File: config.mk
export PLATFORM = ihp-sg13g2
export DESIGN_NAME = synapse_port_scheduler_flat
export DESIGN_NICKNAME = d
export VERILOG_FILES = /design/src/rtl/synapse_port_scheduler_if.sv /design/src/rtl/synapse_port_scheduler.sv /design/src/flat_wrapper.sv
export SDC_FILE = /design/constraint.sdc
export NUM_CORES = 1
export LEC_CHECK = 0
export ABC_AREA = 0
export BUFFER_PORTS_ARGS = -buffer_cell sg13g2_buf_2
export CAP_MARGIN = 20
export CORE_ASPECT_RATIO = 2
export CORE_MARGIN = 22
export CORE_UTILIZATION = 45
export CTS_CLUSTER_SIZE = 8
export DETAILED_ROUTE_END_ITERATION = 8
export PLACE_DENSITY = 0.92
export SLEW_MARGIN = 20
export SYNTH_ARGS = -nofsm -noshare
export SYNTH_HDL_FRONTEND = slang
export SYNTH_SLANG_ARGS = --single-unit
File: constraint.sdc
create_clock -name clk -period 1.1 [get_ports clk]
set_input_delay 0.055 -clock clk [delete_from_list [all_inputs] [get_ports clk]]
set_output_delay 0.055 -clock clk [all_outputs]
set_load 0.05 [all_outputs]
File: src/rtl/synapse_port_scheduler_if.sv
// rtl/synapse_port_scheduler_if.sv - request, memory and read-return signals of the synapse port scheduler
//
// Purpose: bundles every handshake and bus signal of synapse_port_scheduler so
// the scheduler and its environment share one typed connection.
//
// Signal groups:
//   cfg_*      AXI parameter write (valid/ready, AW address, DW data)
//   swu_*      STDP weight update (valid/ready, AW address, 8-bit weight)
//   spk_*      spike read (valid/ready, 16-bit raw spike address)
//   mem_*      synapse memory port (we, re, addr, wdata out; rdata in)
//   rd_*       tagged read return towards the soma (valid, data, neuron, last)
//   err_drop   one-cycle pulse for a dropped illegal spike
//
// Modports:
//   slave   the scheduler
//   master  the surrounding logic (requesters, synapse memory, soma)

interface synapse_port_scheduler_if #(
    parameter int AW = 7,
    parameter int DW = 32
);
    logic          cfg_valid;
    logic          cfg_ready;
    logic [AW-1:0] cfg_addr;
    logic [DW-1:0] cfg_data;

    logic          swu_valid;
    logic          swu_ready;
    logic [AW-1:0] swu_addr;
    logic [7:0]    swu_data;

    logic          spk_valid;
    logic          spk_ready;
    logic [15:0]   spk_addr;

    logic          mem_we;
    logic          mem_re;
    logic [AW-1:0] mem_addr;
    logic [DW-1:0] mem_wdata;
    logic [DW-1:0] mem_rdata;

    logic          rd_valid;
    logic [DW-1:0] rd_data;
    logic [AW-1:0] rd_neuron;
    logic          rd_last;
    logic          err_drop;

    modport slave (
        input  cfg_valid, cfg_addr, cfg_data,
        input  swu_valid, swu_addr, swu_data,
        input  spk_valid, spk_addr,
        input  mem_rdata,
        output cfg_ready, swu_ready, spk_ready,
        output mem_we, mem_re, mem_addr, mem_wdata,
        output rd_valid, rd_data, rd_neuron, rd_last, err_drop
    );

    modport master (
        output cfg_valid, cfg_addr, cfg_data,
        output swu_valid, swu_addr, swu_data,
        output spk_valid, spk_addr,
        output mem_rdata,
        input  cfg_ready, swu_ready, spk_ready,
        input  mem_we, mem_re, mem_addr, mem_wdata,
        input  rd_valid, rd_data, rd_neuron, rd_last, err_drop
    );
endinterface

File: src/rtl/synapse_port_scheduler.sv
// rtl/synapse_port_scheduler.sv - arbiter for the single synapse-memory port of a processing neuron
//
// Purpose: shares one 128-entry synapse memory port between AXI parameter
// writes (cfg), STDP weight updates (swu) and spike-driven weight reads (spk).
// A two-neuron spike expands into two back-to-back reads; read data returns
// tagged with the neuron index and a last-of-spike flag.
//
// Ports:
//   clk        clock, rising edge
//   rst        asynchronous active-low reset
//   bus        synapse_port_scheduler_if.slave
//              cfg_valid/ready, cfg_addr, cfg_data   parameter write
//              swu_valid/ready, swu_addr, swu_data   weight update (8-bit, zero-extended)
//              spk_valid/ready, spk_addr             spike read: [15] param flag (illegal),
//                                                    [14] rich club, [13:7] second neuron,
//                                                    [6:0] first neuron
//              mem_we, mem_re, mem_addr, mem_wdata   registered memory strobes
//              mem_rdata                             memory data, one cycle after mem_re
//              rd_valid, rd_data, rd_neuron, rd_last read return
//              err_drop                              illegal spike dropped
//
// Build option: SCHED_RR_EN
//   defined    swu and spk share the port round-robin
//   undefined  fixed priority swu > spk
// cfg always has priority over both.

module synapse_port_scheduler #(
    parameter int AW = 7,
    parameter int DW = 32
) (
    input  logic clk,
    input  logic rst,
    synapse_port_scheduler_if.slave bus
);

    typedef enum logic {
        IDLE = 1'b0,
        PAIR = 1'b1
    } state_t;

    state_t state;
    state_t state_nxt;

    // Request acceptance
    logic          arb_open;
    logic          cfg_rdy;
    logic          swu_rdy;
    logic          spk_rdy;
    logic          cfg_fire;
    logic          swu_fire;
    logic          spk_fire;

    // Spike address decode
    logic [AW-1:0] spk_first;
    logic [AW-1:0] spk_second;
    logic          spk_illegal;
    logic          spk_single;
    logic [AW-1:0] pair_addr;

    // Next values of the registered memory-side outputs
    logic          we_d;
    logic          re_d;
    logic          last_d;
    logic          err_d;
    logic [AW-1:0] addr_d;
    logic [DW-1:0] wdata_d;

    // Registered outputs
    logic          mem_we_q;
    logic          mem_re_q;
    logic          mem_last_q;
    logic [AW-1:0] mem_addr_q;
    logic [DW-1:0] mem_wdata_q;
    logic          err_drop_q;
    logic          rd_valid_q;
    logic [AW-1:0] rd_neuron_q;
    logic          rd_last_q;

    assign spk_first   = bus.spk_addr[AW-1:0];
    assign spk_second  = bus.spk_addr[2*AW-1:AW];
    assign spk_illegal = bus.spk_addr[15];
    // Rich-club spikes and spikes with no second neuron need only one read.
    assign spk_single  = bus.spk_addr[14] || (spk_second == '0);

    // ------------------------------------------------------------------
    // Readies. cfg wins outright; swu/spk only see the port when cfg is
    // quiet, so at most one handshake completes per cycle.
    // ------------------------------------------------------------------
`ifdef SCHED_RR_EN
    // rr_spk = 0 favours swu, 1 favours spk. The favoured requester yields
    // only when it is not asking; the pointer moves only when the favoured
    // side is actually served, so a yield does not cost it its turn.
    logic rr_spk;

    always_comb begin
        arb_open = (state == IDLE) && !bus.cfg_valid;
        cfg_rdy  = (state == IDLE);
        swu_rdy  = arb_open && (!rr_spk || !bus.spk_valid);
        spk_rdy  = arb_open && ( rr_spk || !bus.swu_valid);
    end

    always_ff @(posedge clk or negedge rst) begin
        if (!rst) begin
            rr_spk <= 1'b0;
        end else if (!rr_spk && swu_fire) begin
            rr_spk <= 1'b1;
        end else if (rr_spk && spk_fire) begin
            rr_spk <= 1'b0;
        end
    end
`else
    always_comb begin
        arb_open = (state == IDLE) && !bus.cfg_valid;
        cfg_rdy  = (state == IDLE);
        swu_rdy  = arb_open;
        spk_rdy  = arb_open && !bus.swu_valid;
    end
`endif

    assign cfg_fire = bus.cfg_valid && cfg_rdy;
    assign swu_fire = bus.swu_valid && swu_rdy;
    assign spk_fire = bus.spk_valid && spk_rdy;

    assign bus.cfg_ready = cfg_rdy;
    assign bus.swu_ready = swu_rdy;
    assign bus.spk_ready = spk_rdy;

    // ------------------------------------------------------------------
    // FSM: state register
    // ------------------------------------------------------------------
    always_ff @(posedge clk or negedge rst) begin
        if (!rst) begin
            state <= IDLE;
        end else begin
            state <= state_nxt;
        end
    end

    // ------------------------------------------------------------------
    // FSM: next state. PAIR lasts exactly one cycle; holding all readies
    // low there keeps the two reads of a pair back-to-back.
    // ------------------------------------------------------------------
    always_comb begin
        state_nxt = state;
        unique case (state)
            IDLE: begin
                if (spk_fire && !spk_illegal && !spk_single) begin
                    state_nxt = PAIR;
                end
            end
            PAIR: begin
                state_nxt = IDLE;
            end
            default: begin
                state_nxt = IDLE;
            end
        endcase
    end

    // ------------------------------------------------------------------
    // FSM: outputs. Produces the next memory command; everything is
    // registered below so strobes appear the cycle after the accept.
    // Address and data stay 0 whenever no strobe is issued.
    // ------------------------------------------------------------------
    always_comb begin
        we_d    = 1'b0;
        re_d    = 1'b0;
        last_d  = 1'b0;
        err_d   = 1'b0;
        addr_d  = '0;
        wdata_d = '0;
        unique case (state)
            IDLE: begin
                if (cfg_fire) begin
                    we_d    = 1'b1;
                    addr_d  = bus.cfg_addr;
                    wdata_d = bus.cfg_data;
                end else if (swu_fire) begin
                    we_d    = 1'b1;
                    addr_d  = bus.swu_addr;
                    wdata_d = {{(DW-8){1'b0}}, bus.swu_data};
                end else if (spk_fire) begin
                    if (spk_illegal) begin
                        err_d = 1'b1;
                    end else begin
                        re_d   = 1'b1;
                        addr_d = spk_first;
                        last_d = spk_single;
                    end
                end
            end
            PAIR: begin
                re_d   = 1'b1;
                addr_d = pair_addr;
                last_d = 1'b1;
            end
            default: begin
            end
        endcase
    end

    // Second neuron is captured at accept; spk_addr may change afterwards.
    always_ff @(posedge clk or negedge rst) begin
        if (!rst) begin
            pair_addr <= '0;
        end else if (state == IDLE && spk_fire) begin
            pair_addr <= spk_second;
        end
    end

    // Memory command and error pulse registers
    always_ff @(posedge clk or negedge rst) begin
        if (!rst) begin
            mem_we_q    <= 1'b0;
            mem_re_q    <= 1'b0;
            mem_last_q  <= 1'b0;
            mem_addr_q  <= '0;
            mem_wdata_q <= '0;
            err_drop_q  <= 1'b0;
        end else begin
            mem_we_q    <= we_d;
            mem_re_q    <= re_d;
            mem_last_q  <= last_d;
            mem_addr_q  <= addr_d;
            mem_wdata_q <= wdata_d;
            err_drop_q  <= err_d;
        end
    end

    // Read-return tags ride one cycle behind mem_re to line up with mem_rdata.
    always_ff @(posedge clk or negedge rst) begin
        if (!rst) begin
            rd_valid_q  <= 1'b0;
            rd_neuron_q <= '0;
            rd_last_q   <= 1'b0;
        end else begin
            rd_valid_q  <= mem_re_q;
            rd_neuron_q <= mem_re_q ? mem_addr_q : '0;
            rd_last_q   <= mem_re_q && mem_last_q;
        end
    end

    assign bus.mem_we    = mem_we_q;
    assign bus.mem_re    = mem_re_q;
    assign bus.mem_addr  = mem_addr_q;
    assign bus.mem_wdata = mem_wdata_q;
    assign bus.err_drop  = err_drop_q;
    assign bus.rd_valid  = rd_valid_q;
    assign bus.rd_data   = bus.mem_rdata;
    assign bus.rd_neuron = rd_neuron_q;
    assign bus.rd_last   = rd_last_q;

endmodule

File: src/flat_wrapper.sv
// flat-port wrapper written by rule: the top's interface ports become plain ports
module synapse_port_scheduler_flat 
#(
    parameter int AW = 7,
    parameter int DW = 32
)
  (clk, rst, bus_cfg_valid, bus_cfg_addr, bus_cfg_data, bus_swu_valid, bus_swu_addr, bus_swu_data, bus_spk_valid, bus_spk_addr, bus_mem_rdata, bus_cfg_ready, bus_swu_ready, bus_spk_ready, bus_mem_we, bus_mem_re, bus_mem_addr, bus_mem_wdata, bus_rd_valid, bus_rd_data, bus_rd_neuron, bus_rd_last, bus_err_drop);
  synapse_port_scheduler_if #(.AW(AW), .DW(DW)) bus_i ();
  input  logic clk;
  input  logic rst;
  input wire logic [$bits(bus_i.cfg_valid)-1:0] bus_cfg_valid;
  input wire logic [$bits(bus_i.cfg_addr)-1:0] bus_cfg_addr;
  input wire logic [$bits(bus_i.cfg_data)-1:0] bus_cfg_data;
  input wire logic [$bits(bus_i.swu_valid)-1:0] bus_swu_valid;
  input wire logic [$bits(bus_i.swu_addr)-1:0] bus_swu_addr;
  input wire logic [$bits(bus_i.swu_data)-1:0] bus_swu_data;
  input wire logic [$bits(bus_i.spk_valid)-1:0] bus_spk_valid;
  input wire logic [$bits(bus_i.spk_addr)-1:0] bus_spk_addr;
  input wire logic [$bits(bus_i.mem_rdata)-1:0] bus_mem_rdata;
  output wire logic [$bits(bus_i.cfg_ready)-1:0] bus_cfg_ready;
  output wire logic [$bits(bus_i.swu_ready)-1:0] bus_swu_ready;
  output wire logic [$bits(bus_i.spk_ready)-1:0] bus_spk_ready;
  output wire logic [$bits(bus_i.mem_we)-1:0] bus_mem_we;
  output wire logic [$bits(bus_i.mem_re)-1:0] bus_mem_re;
  output wire logic [$bits(bus_i.mem_addr)-1:0] bus_mem_addr;
  output wire logic [$bits(bus_i.mem_wdata)-1:0] bus_mem_wdata;
  output wire logic [$bits(bus_i.rd_valid)-1:0] bus_rd_valid;
  output wire logic [$bits(bus_i.rd_data)-1:0] bus_rd_data;
  output wire logic [$bits(bus_i.rd_neuron)-1:0] bus_rd_neuron;
  output wire logic [$bits(bus_i.rd_last)-1:0] bus_rd_last;
  output wire logic [$bits(bus_i.err_drop)-1:0] bus_err_drop;
  assign bus_i.cfg_valid = bus_cfg_valid;
  assign bus_i.cfg_addr = bus_cfg_addr;
  assign bus_i.cfg_data = bus_cfg_data;
  assign bus_i.swu_valid = bus_swu_valid;
  assign bus_i.swu_addr = bus_swu_addr;
  assign bus_i.swu_data = bus_swu_data;
  assign bus_i.spk_valid = bus_spk_valid;
  assign bus_i.spk_addr = bus_spk_addr;
  assign bus_i.mem_rdata = bus_mem_rdata;
  assign bus_cfg_ready = bus_i.cfg_ready;
  assign bus_swu_ready = bus_i.swu_ready;
  assign bus_spk_ready = bus_i.spk_ready;
  assign bus_mem_we = bus_i.mem_we;
  assign bus_mem_re = bus_i.mem_re;
  assign bus_mem_addr = bus_i.mem_addr;
  assign bus_mem_wdata = bus_i.mem_wdata;
  assign bus_rd_valid = bus_i.rd_valid;
  assign bus_rd_data = bus_i.rd_data;
  assign bus_rd_neuron = bus_i.rd_neuron;
  assign bus_rd_last = bus_i.rd_last;
  assign bus_err_drop = bus_i.err_drop;
  synapse_port_scheduler #(.AW(AW), .DW(DW)) u_core (.clk(clk), .rst(rst), .bus(bus_i));
endmodule
==> results of run 1 <==
==> what timing repair did <==
item                                   CTS  global route
endpoints found under the hold margin   50             0
pin swaps                                0             1
hold buffers                            67             0
resized for setup                        2             2
setup endpoints to repair                1             4
setup buffers                            0             3
==> logic make-up (layout without fill, tap and decap cells) <==
kind of cell           after synthesis  in the layout  synth area share
DFF                                 60             60             0.670
and+or+nand+nor                     58             58             0.125
buffers and inverters               54            257            0.0967
AOI/OAI and AO/OA                   32             32            0.0796
muxes                                7              7            0.0289
==> report_power, final <==
group | switching (mW) | total [mW] | internal (mW)
Combinational | 0.385 | 0.733 | 0.348
Clock | 0.614 | 1.72 | 1.10
Sequential | 0.0428 | 3.16 | 3.11
Total | 1.04 | 5.61 | 4.57
==> per-layer routing <==
| layer | vias to the layer above | routed length, um |
|---|---|---|
| Metal5 | - | 7 |
| Metal4 | 2 | 950 |
| Metal3 | 133 | 4390 |
| Metal2 | 1142 | 8370 |
| Metal1 | 1118 | - |
==> layout make-up <==
cell class	count	share of cell area
clock buffers	17	0.0567
clock inverters	4	0.00315
inverters	11	0.00866
multi-input cells	97	0.148
flip-flops and latches	60	0.425
repair buffers	225	0.358
==> state kept, by name (all words and copies together) (netlist names) <==
signal                flops
u_core.bus.mem_wdata     32
u_core.bus.mem_addr       7
u_core.bus.rd_neuron      7
u_core.pair_addr          7
u_core.bus.err_drop       1
u_core.bus.mem_re         1
u_core.bus.mem_we         1
u_core.bus.rd_last        1
u_core.bus.rd_valid       1
u_core.mem_last_q         1
u_core.state              1
==> how the worst max path moves through the flow <==
stage,from,slack (ns),to,cells after the start
6_report,u_core.state,0.03,u_core.bus.mem_addr[5],4
5_1_grt,u_core.state,-0.009,u_core.bus.mem_addr[5],4
4_1_cts,bus_swu_valid,0.03,u_core.bus.mem_addr[5],7
3_5_place_dp,u_core.state,0.14,u_core.state,4
3_3_place_gp,u_core.state,0.21,u_core.bus.mem_addr[3],5
2_1_floorplan,u_core.state,0.14,bus_spk_ready,3
==> per-stage QoR <==
step,instance area (um2),power [mW]
2_1_floorplan,4390,3.60
3_3_place_gp,5390,3.71
3_5_place_dp,5390,3.73
4_1_cts,6910,5.59
5_1_grt,6920,5.76
6_report,6920,5.61
==> layout by cell type, fill, tap and decap left out, types with 2 or more instances in the layout <==
master and n:
nor2_1 9, a21oi_1 8, buf_2 134, inv_1 15
buf_1 25, dfrbpq_1 59, buf_8 16, and2_1 32
nand3b_1 7, nor2_2 2, mux2_1 7, a22oi_1 15
a21o_1 9, dlygate4sd3_1 66, nor3_1 3
==> worst max-delay path, stage by stage (launching register included) <==
cell and delay [ns]:
dfrbpq_2 0.22, nor2_2 0.08, and4_1 0.18, a21o_1 0.11, dlygate4sd3_1 0.36
==> impl_metrics.json, run 1 <==
{
  "status": "complete, but fails checks",
  "violations": "hold timing, fanout limit",
  "drv_fanout": 1,
  "syn_avg_cell_area_um2": 20.8,
  "grt_use_metal4": 0.00646,
  "grt_first_pass_wirelength_um": 19300,
  "n_antenna_cell": 0,
  "synth_flop_cell": "dfrbpq_1",
  "core_um2": 9470,
  "n_fill_cell": 366,
  "dieWidth_um": 114,
  "vias": 2395,
  "finalMaxSlewViolations": 0,
  "reg2reg_to": "u_core.bus.mem_addr[5]",
  "initial_core_util": 0.464,
  "startpoint_type": "flop",
  "grtUsageTotal": 0.0942,
  "yosys-top-cells-count": "60 x dfrbpq_1, 33 x buf_1, 32 x and2_1",
  "fmaxAchievable_mhz": 932,
  "syn-cell-area_um2": 4390,
  "dp_hpwl_um": 8950,
  "holdPathEnd": "u_core.bus.mem_wdata[3]",
  "grt-ovfl-total": 0,
  "reg2reg_depth": 4,
  "layoutNonFillerInstCount": 414,
  "crit_path_end_kind": "flop",
  "synth_top_area_frac": 0.670,
  "grt_pass1_vias": 2291,
  "area_growth_pct": 57.5,
  "taps": 0,
  "drtPass1Iterations": 4,
  "row_count": 36,
  "worst_pin_slew_ns": 0.242,
  "p_leak_nw": 236,
  "drv_cap": 0,
  "required_ns": 1.31,
  "hold_depth": 3,
  "die_area_um2": 20900,
  "antenna_found_initial": 0,
  "r2r_start": "u_core.state",
  "wl_um": 13700,
  "seq_area_um2": 2940,
  "synth_area_leaders": "dfrbpq_1 67%, and2_1 6.6%, buf_1 5.5%",
  "cts_tree": "built",
  "reg2reg_slack_ns": 0.03,
  "hold_start": "bus_cfg_data[3]",
  "yosysSeqAreaShare": 0.670,
  "worst_slack_ns": 0.0267,
  "period_minus_slack_ns": 1.07,
  "post_drt_wl_per_cell_um": 33.1,
  "relSlewSlack": 0.903,
  "drive_above_1_share": 0.374,
  "multiInputGateArea_um2": 1030,
  "ys_seq_elements": 60,
  "finalNetCount": 519,
  "clockBufferDepth": 2,
  "final_util": 0.730,
  "grt_max_degree": 17,
  "htreeDepth": 4,
  "worstSetupPathType": "reg2reg",
  "viasPerCell": 5.79,
  "antenna_left": 0,
  "use_metal3": 0.101,
  "setup_viol": 0,
  "setup-tns-final_ns": 0,
  "synth_largest_area_cell": "dfrbpq_1",
  "pre_cts_ws_ns": 0.141,
  "synthCells": 211,
  "cp.arrival_ns": 1.28,
  "cp_max_fo": 7,
  "insertion_delay_ns": 0.33,
  "clock_sink_count": 60,
  "clock_skew_ns": 0.00253,
  "first_iter_violations": 190,
  "fp.dieH_um": 184,
  "busiest_layer": "Metal2",
  "cts_buffers": 17,
  "hold_viol": 1,
  "drc": 0,
  "clkTransAtPathRegs_ns": 0.03,
  "syn_nets": 318,
  "cts-root-buf": "buf_4",
  "dp.cells": 324,
  "synth_cell_types": 20,
  "ios": 193,
  "fin_crit_sh": 0.976,
  "p_per_area_nw_per_um2": 811,
  "ir_worst_vdd_mv": 25.8,
  "io_buffers": 128,
  "synth.most_common_cell": "dfrbpq_1",
  "grt_use_metal2": 0.294,
  "rsz0062_at_grt": "true",
  "gp_congestion": 0.559,
  "hp-class": "in2reg",
  "ys_warn_count": 1,
  "whs_ns": -0.0419
}
No activity file was read; power rests on OpenSTA's default activity.
==> inputs of run 2 (changes only) <==
CORE_UTILIZATION = 46   (was 45)
CTS_BUF_LIST = sg13g2_buf_8   (was not set)
PLACE_DENSITY = 0.94   (was 0.92)
==> impl_metrics.json, run 2 (synthesis results as in run 1) <==
{
  "power_frac_comb": 0.111,
  "cts_buffers": 17,
  "io_buffers": 128,
  "final_common_cell": "buf_2",
  "dp.cells": 322,
  "cp.arrival_ns": 0.87,
  "drive_above_1_share": 0.416,
  "slowest_stage": "dfrbpq_1",
  "viasPerCell": 5.36,
  "layoutNonFillerInstCount": 368,
  "clkPwrFrac": 0.314,
  "finalNetCount": 473,
  "period_minus_slack_ns": 0.923,
  "antenna_left": 0,
  "wl_um": 11200,
  "area_growth_pct": 41.6,
  "row_count": 36,
  "antenna_found_initial": 0,
  "dieWidth_um": 113,
  "finalMaxSlewViolations": 0,
  "drc": 0,
  "required_ns": 1.04,
  "clockBufferDepth": 2,
  "dp_hpwl_um": 8650,
  "hold_viol": 0,
  "drv_fanout": 1,
  "drv_cap": 0,
  "grt-ovfl-total": 0,
  "p_seq_frac": 0.575,
  "first_iter_violations": 138,
  "taps": 0,
  "cp_max_fo": 7,
  "grtUsageTotal": 0.0768,
  "post_drt_wl_per_cell_um": 30.5,
  "initial_core_util": 0.470,
  "p_int_mw": 4.51,
  "grt_first_pass_wirelength_um": 15900,
  "p_leak_nw": 252,
  "fin_crit_sh": 0.839,
  "fp.dieH_um": 182,
  "clkTransAtPathRegs_ns": 0.03,
  "worstSetupPathType": "reg2out",
  "p_sw_frac": 0.179,
  "hold_start": "bus_spk_valid",
  "clock_skew_ns": 0.00465,
  "postCtsSetupRepairBufs": 0,
  "violations": "fanout limit",
  "hp-class": "in2reg",
  "cts-root-buf": "buf_8",
  "htreeDepth": 4,
  "relSlewSlack": 0.897,
  "worst_pin_slew_ns": 0.259,
  "startpoint_type": "flop",
  "ios": 193,
  "cts_hold_buf": 25,
  "ir_worst_vdd_mv": 6.23,
  "grt_max_degree": 17,
  "rsz0062_at_grt": "false",
  "ctsResizeCount": 0,
  "cts_tree": "built",
  "layout_common_cells": "133 x buf_2, 60 x dfrbpq_1, 32 x and2_1",
  "final_util": 0.666,
  "die_area_um2": 20600,
  "crit_start": "u_core.state",
  "drtPass1Iterations": 4,
  "core_um2": 9340,
  "setup_viol": 0,
  "p_total_mw": 5.49,
  "grt_pass1_vias": 2045,
  "insertion_delay_ns": 0.22,
  "p_per_area_nw_per_um2": 883,
  "clock_sink_count": 60,
  "r2r_start": "u_core.state",
  "power_switching_mw": 0.981,
  "setup-tns-final_ns": 0,
  "status": "complete, but fails checks",
  "gp_congestion": 0.555,
  "vias": 1973,
  "fmaxAchievable_mhz": 1080,
  "n_antenna_cell": 0,
  "largest_reg_flops": 32,
  "whs_ns": 0.0183,
  "crit_path_end_kind": "output port",
  "cp_cell_sequence": "buf_1 > nor3_1 > buf_2",
  "critPathMaxStageDelay_ns": 0.22
}
[run 2: changes by cell type in the layout (fill, tap and decap cells not counted), sizes merged]
cell	before	now
dlygate4sd3	66	25
buf	176	171
[run 2: through the flow]
step | worst slack [ns] | instance area, um2
5_1_grt | 0.114 | 6220
4_1_cts | 0.166 | 6220
2_1_floorplan | 0.138 | 4390
6_report | 0.177 | 6220
3_5_place_dp | 0.193 | 5390
3_3_place_gp | 0.232 | 5390
[run 2: power groups by stage]
| stage | Sequential [mW] | Clock (mW) | Combinational (mW) |
|---|---|---|---|
| 2_1_floorplan | 3.34 | 0 | 0.262 |
| 4_1_cts | 3.15 | 1.74 | 0.608 |
| 6_report | 3.15 | 1.73 | 0.609 |
| 3_3_place_gp | 3.17 | 0 | 0.537 |
| 3_5_place_dp | 3.18 | 0 | 0.549 |
| 5_1_grt | 3.16 | 1.84 | 0.648 |
[run 2: layout make-up]
type / instances / area [um2]
clock buffers: 17 / 401
clock inverters: 4 / 21.8
fillers: 429 / 3120
inverters: 11 / 59.9
multi-input cells: 97 / 1030
flip-flops and latches: 60 / 2940
repair buffers: 179 / 1770
[run 2: critical path: cells and delay by family (launching register included)]
| family | cells | cell delay (ns) |
|---|---|---|
| simple gates | 1 | 0.12 |
| flops | 1 | 0.22 |
| buf+inv | 2 | 0.30 |
[run 2: worst paths after layout]
kind | endpoint | slack [ns] | cells after the start
max | bus_spk_ready | 0.18 | 3
min | u_core.bus.err_drop | 0.02 | 3
max reg2reg | u_core.bus.mem_addr[2] | 0.19 | 4
min reg2reg | u_core.bus.rd_last | 0.26 | 1
max in group asynchronous | u_core.bus.rd_neuron[4] | 0.68 | 3
min in group asynchronous | u_core.bus.mem_wdata[21] | 0.07 | 1
[run 2: routing by layer]
metal   track usage  wire [um]
Metal5            0          0
Metal2        0.220       6750
Metal3       0.0969       4070
Metal4      0.00554        397
==> inputs of run 3 (changes only) <==
CORE_UTILIZATION = 39   (was 46)
PLACE_DENSITY = 0.85   (was 0.94)
clock period = 0.8 ns   (was 1.1 ns; I/O delays follow)
==> impl_metrics.json, run 3 (synthesis results as in run 1) <==
{
  "cp_max_fo": 3,
  "cp.arrival_ns": 0.76,
  "fp.dieH_um": 194,
  "drv_fanout": 1,
  "layout_common_cells": "134 x buf_2, 59 x dfrbpq_1, 32 x and2_1",
  "slowest_stage": "dfrbpq_2",
  "grt_max_degree": 17,
  "antenna_left": 0,
  "core_um2": 11000,
  "vias": 1910,
  "critPathMaxStageDelay_ns": 0.20,
  "violations": "fanout limit, setup timing",
  "n_antenna_cell": 0,
  "worst_slack_ns": -0.00461,
  "largest_reg_flops": 32,
  "drive_above_1_share": 0.446,
  "worst_path_most_repeated_cell": "buf_8",
  "crit_path_end_kind": "output port",
  "reg2reg_slack_ns": -0.005,
  "clockBufferDepth": 2,
  "antenna_found_initial": 0,
  "first_iter_violations": 68,
  "drv_cap": 0,
  "drc": 0,
  "cts_tree": "built",
  "startpoint_type": "flop",
  "required_ns": 0.76,
  "die_area_um2": 23100,
  "hp-class": "in2reg",
  "taps": 0,
  "final_common_cell": "buf_2",
  "finalNetCount": 482,
  "p_leak_nw": 346,
  "ir_worst_vdd_mv": 7.02,
  "status": "complete, but fails checks",
  "place_area_um2": 5490,
  "wirelength_metal2_um": 7020,
  "setup_viol": 2,
  "dieWidth_um": 119,
  "clock_skew_ns": 0.00327,
  "hold_viol": 0,
  "n_fill_cell": 561,
  "htreeDepth": 4,
  "relSlewSlack": 0.917,
  "metal3_length_um": 4370,
  "grt-ovfl-total": 0,
  "final_cell_area_um2": 6450,
  "grt_first_pass_wirelength_um": 16400,
  "fin_crit_sh": 1.01,
  "finalMaxSlewViolations": 0,
  "setup-tns-final_ns": -0.00875,
  "clkTransAtPathRegs_ns": 0.03,
  "multiInputGateArea_um2": 1040,
  "clock_sink_count": 60,
  "rsz0062_at_grt": "true",
  "pre_cts_ws_ns": 0.00258,
  "wl_um": 11500,
  "dp_hpwl_um": 8700,
  "p_per_area_nw_per_um2": 1180,
  "drtPass1Iterations": 4,
  "worst_pin_slew_ns": 0.208,
  "p_total_mw": 7.60,
  "fmaxAchievable_mhz": 1240,
  "insertion_delay_ns": 0.22,
  "wl_metal4_um": 78,
  "cp_cell_sequence": "buf_8 > buf_8 > nor3_2 > buf_8",
  "seq_area_um2": 2940,
  "gp_congestion": 0.575,
  "io_buffers": 128,
  "grtUsageTotal": 0.0711,
  "period_minus_slack_ns": 0.805,
  "cts-root-buf": "buf_8",
  "area_growth_pct": 46.9,
  "ios": 193,
  "grt_pass1_vias": 2035,
  "initial_core_util": 0.398,
  "row_count": 39,
  "worstSetupPathType": "reg2out",
  "cts_buffers": 17,
  "viasPerCell": 5.07,
  "post_drt_wl_per_cell_um": 30.4
}
==> run 3: cell type report <==
cell class / count / share of cell area
multi-input combinational: 97 / 0.161
clock inverter: 4 / 0.00337
sequential: 60 / 0.456
inverter: 11 / 0.00928
clock buffer: 17 / 0.0621
timing repair buffer: 188 / 0.308
==> run 3: path summary, 6_finish.rpt <==
| check | from | endpoint | cells after the start |
|---|---|---|---|
| setup reg to reg | u_core.state | u_core.pair_addr[6] | 4 |
| hold / removal | bus_spk_addr[3] | u_core.bus.mem_addr[3] | 2 |
| hold reg to reg | u_core.mem_last_q | u_core.bus.rd_last | 1 |
| setup / recovery | u_core.state | bus_spk_ready | 4 |
| min in group asynchronous | rst | u_core.bus.mem_addr[2] | 1 |
| max in group asynchronous | rst | u_core.bus.mem_wdata[0] | 3 |
==> run 3: where the power goes <==
part           switching [mW]  internal (mW)  total (mW)
logic                   0.490          0.390       0.880
registers              0.0522           4.29        4.34
clock network           0.829           1.55        2.38
total                    1.37           6.23        7.60
==> run 3: critical path, delay by kind of cell, from the launching register on <==
family / cells / cell delay [ns]
and+or+nand+nor: 1 / 0.08
buffers and inverters: 3 / 0.26
DFF: 1 / 0.20
==> run 3: metrics by stage <==
step | utilization | std cells | hold slack (ns)
after global routing | 0.584 | 377 | 0.000893
final | 0.584 | 377 | 0.0166
after global placement | 0.498 | 326 | 0.0802
after floorplan | - | 211 | 0.0963
after detailed placement | 0.498 | 326 | 0.0802
after CTS | 0.581 | 375 | 0.00521
==> run 3: timing repair <==
| action | in CTS | in global routing |
|---|---|---|
| endpoints found under the hold margin | 28 | 3 |
| hold buffers | 27 | 2 |
| setup buffers | 1 | 1 |
| gates resized for setup | 7 | 5 |
| pin swaps | 2 | 3 |
| setup endpoints to repair | 3 | 31 |
==> run 3: layer usage <==
metal / global-route usage / vias up / part of all wire
Metal5: 0 / - / 0
Metal4: 0.00126 / 0 / 0.0068
Metal3: 0.0952 / 30 / 0.38
Metal2: 0.203 / 831 / 0.61
Metal1: - / 1049 / -
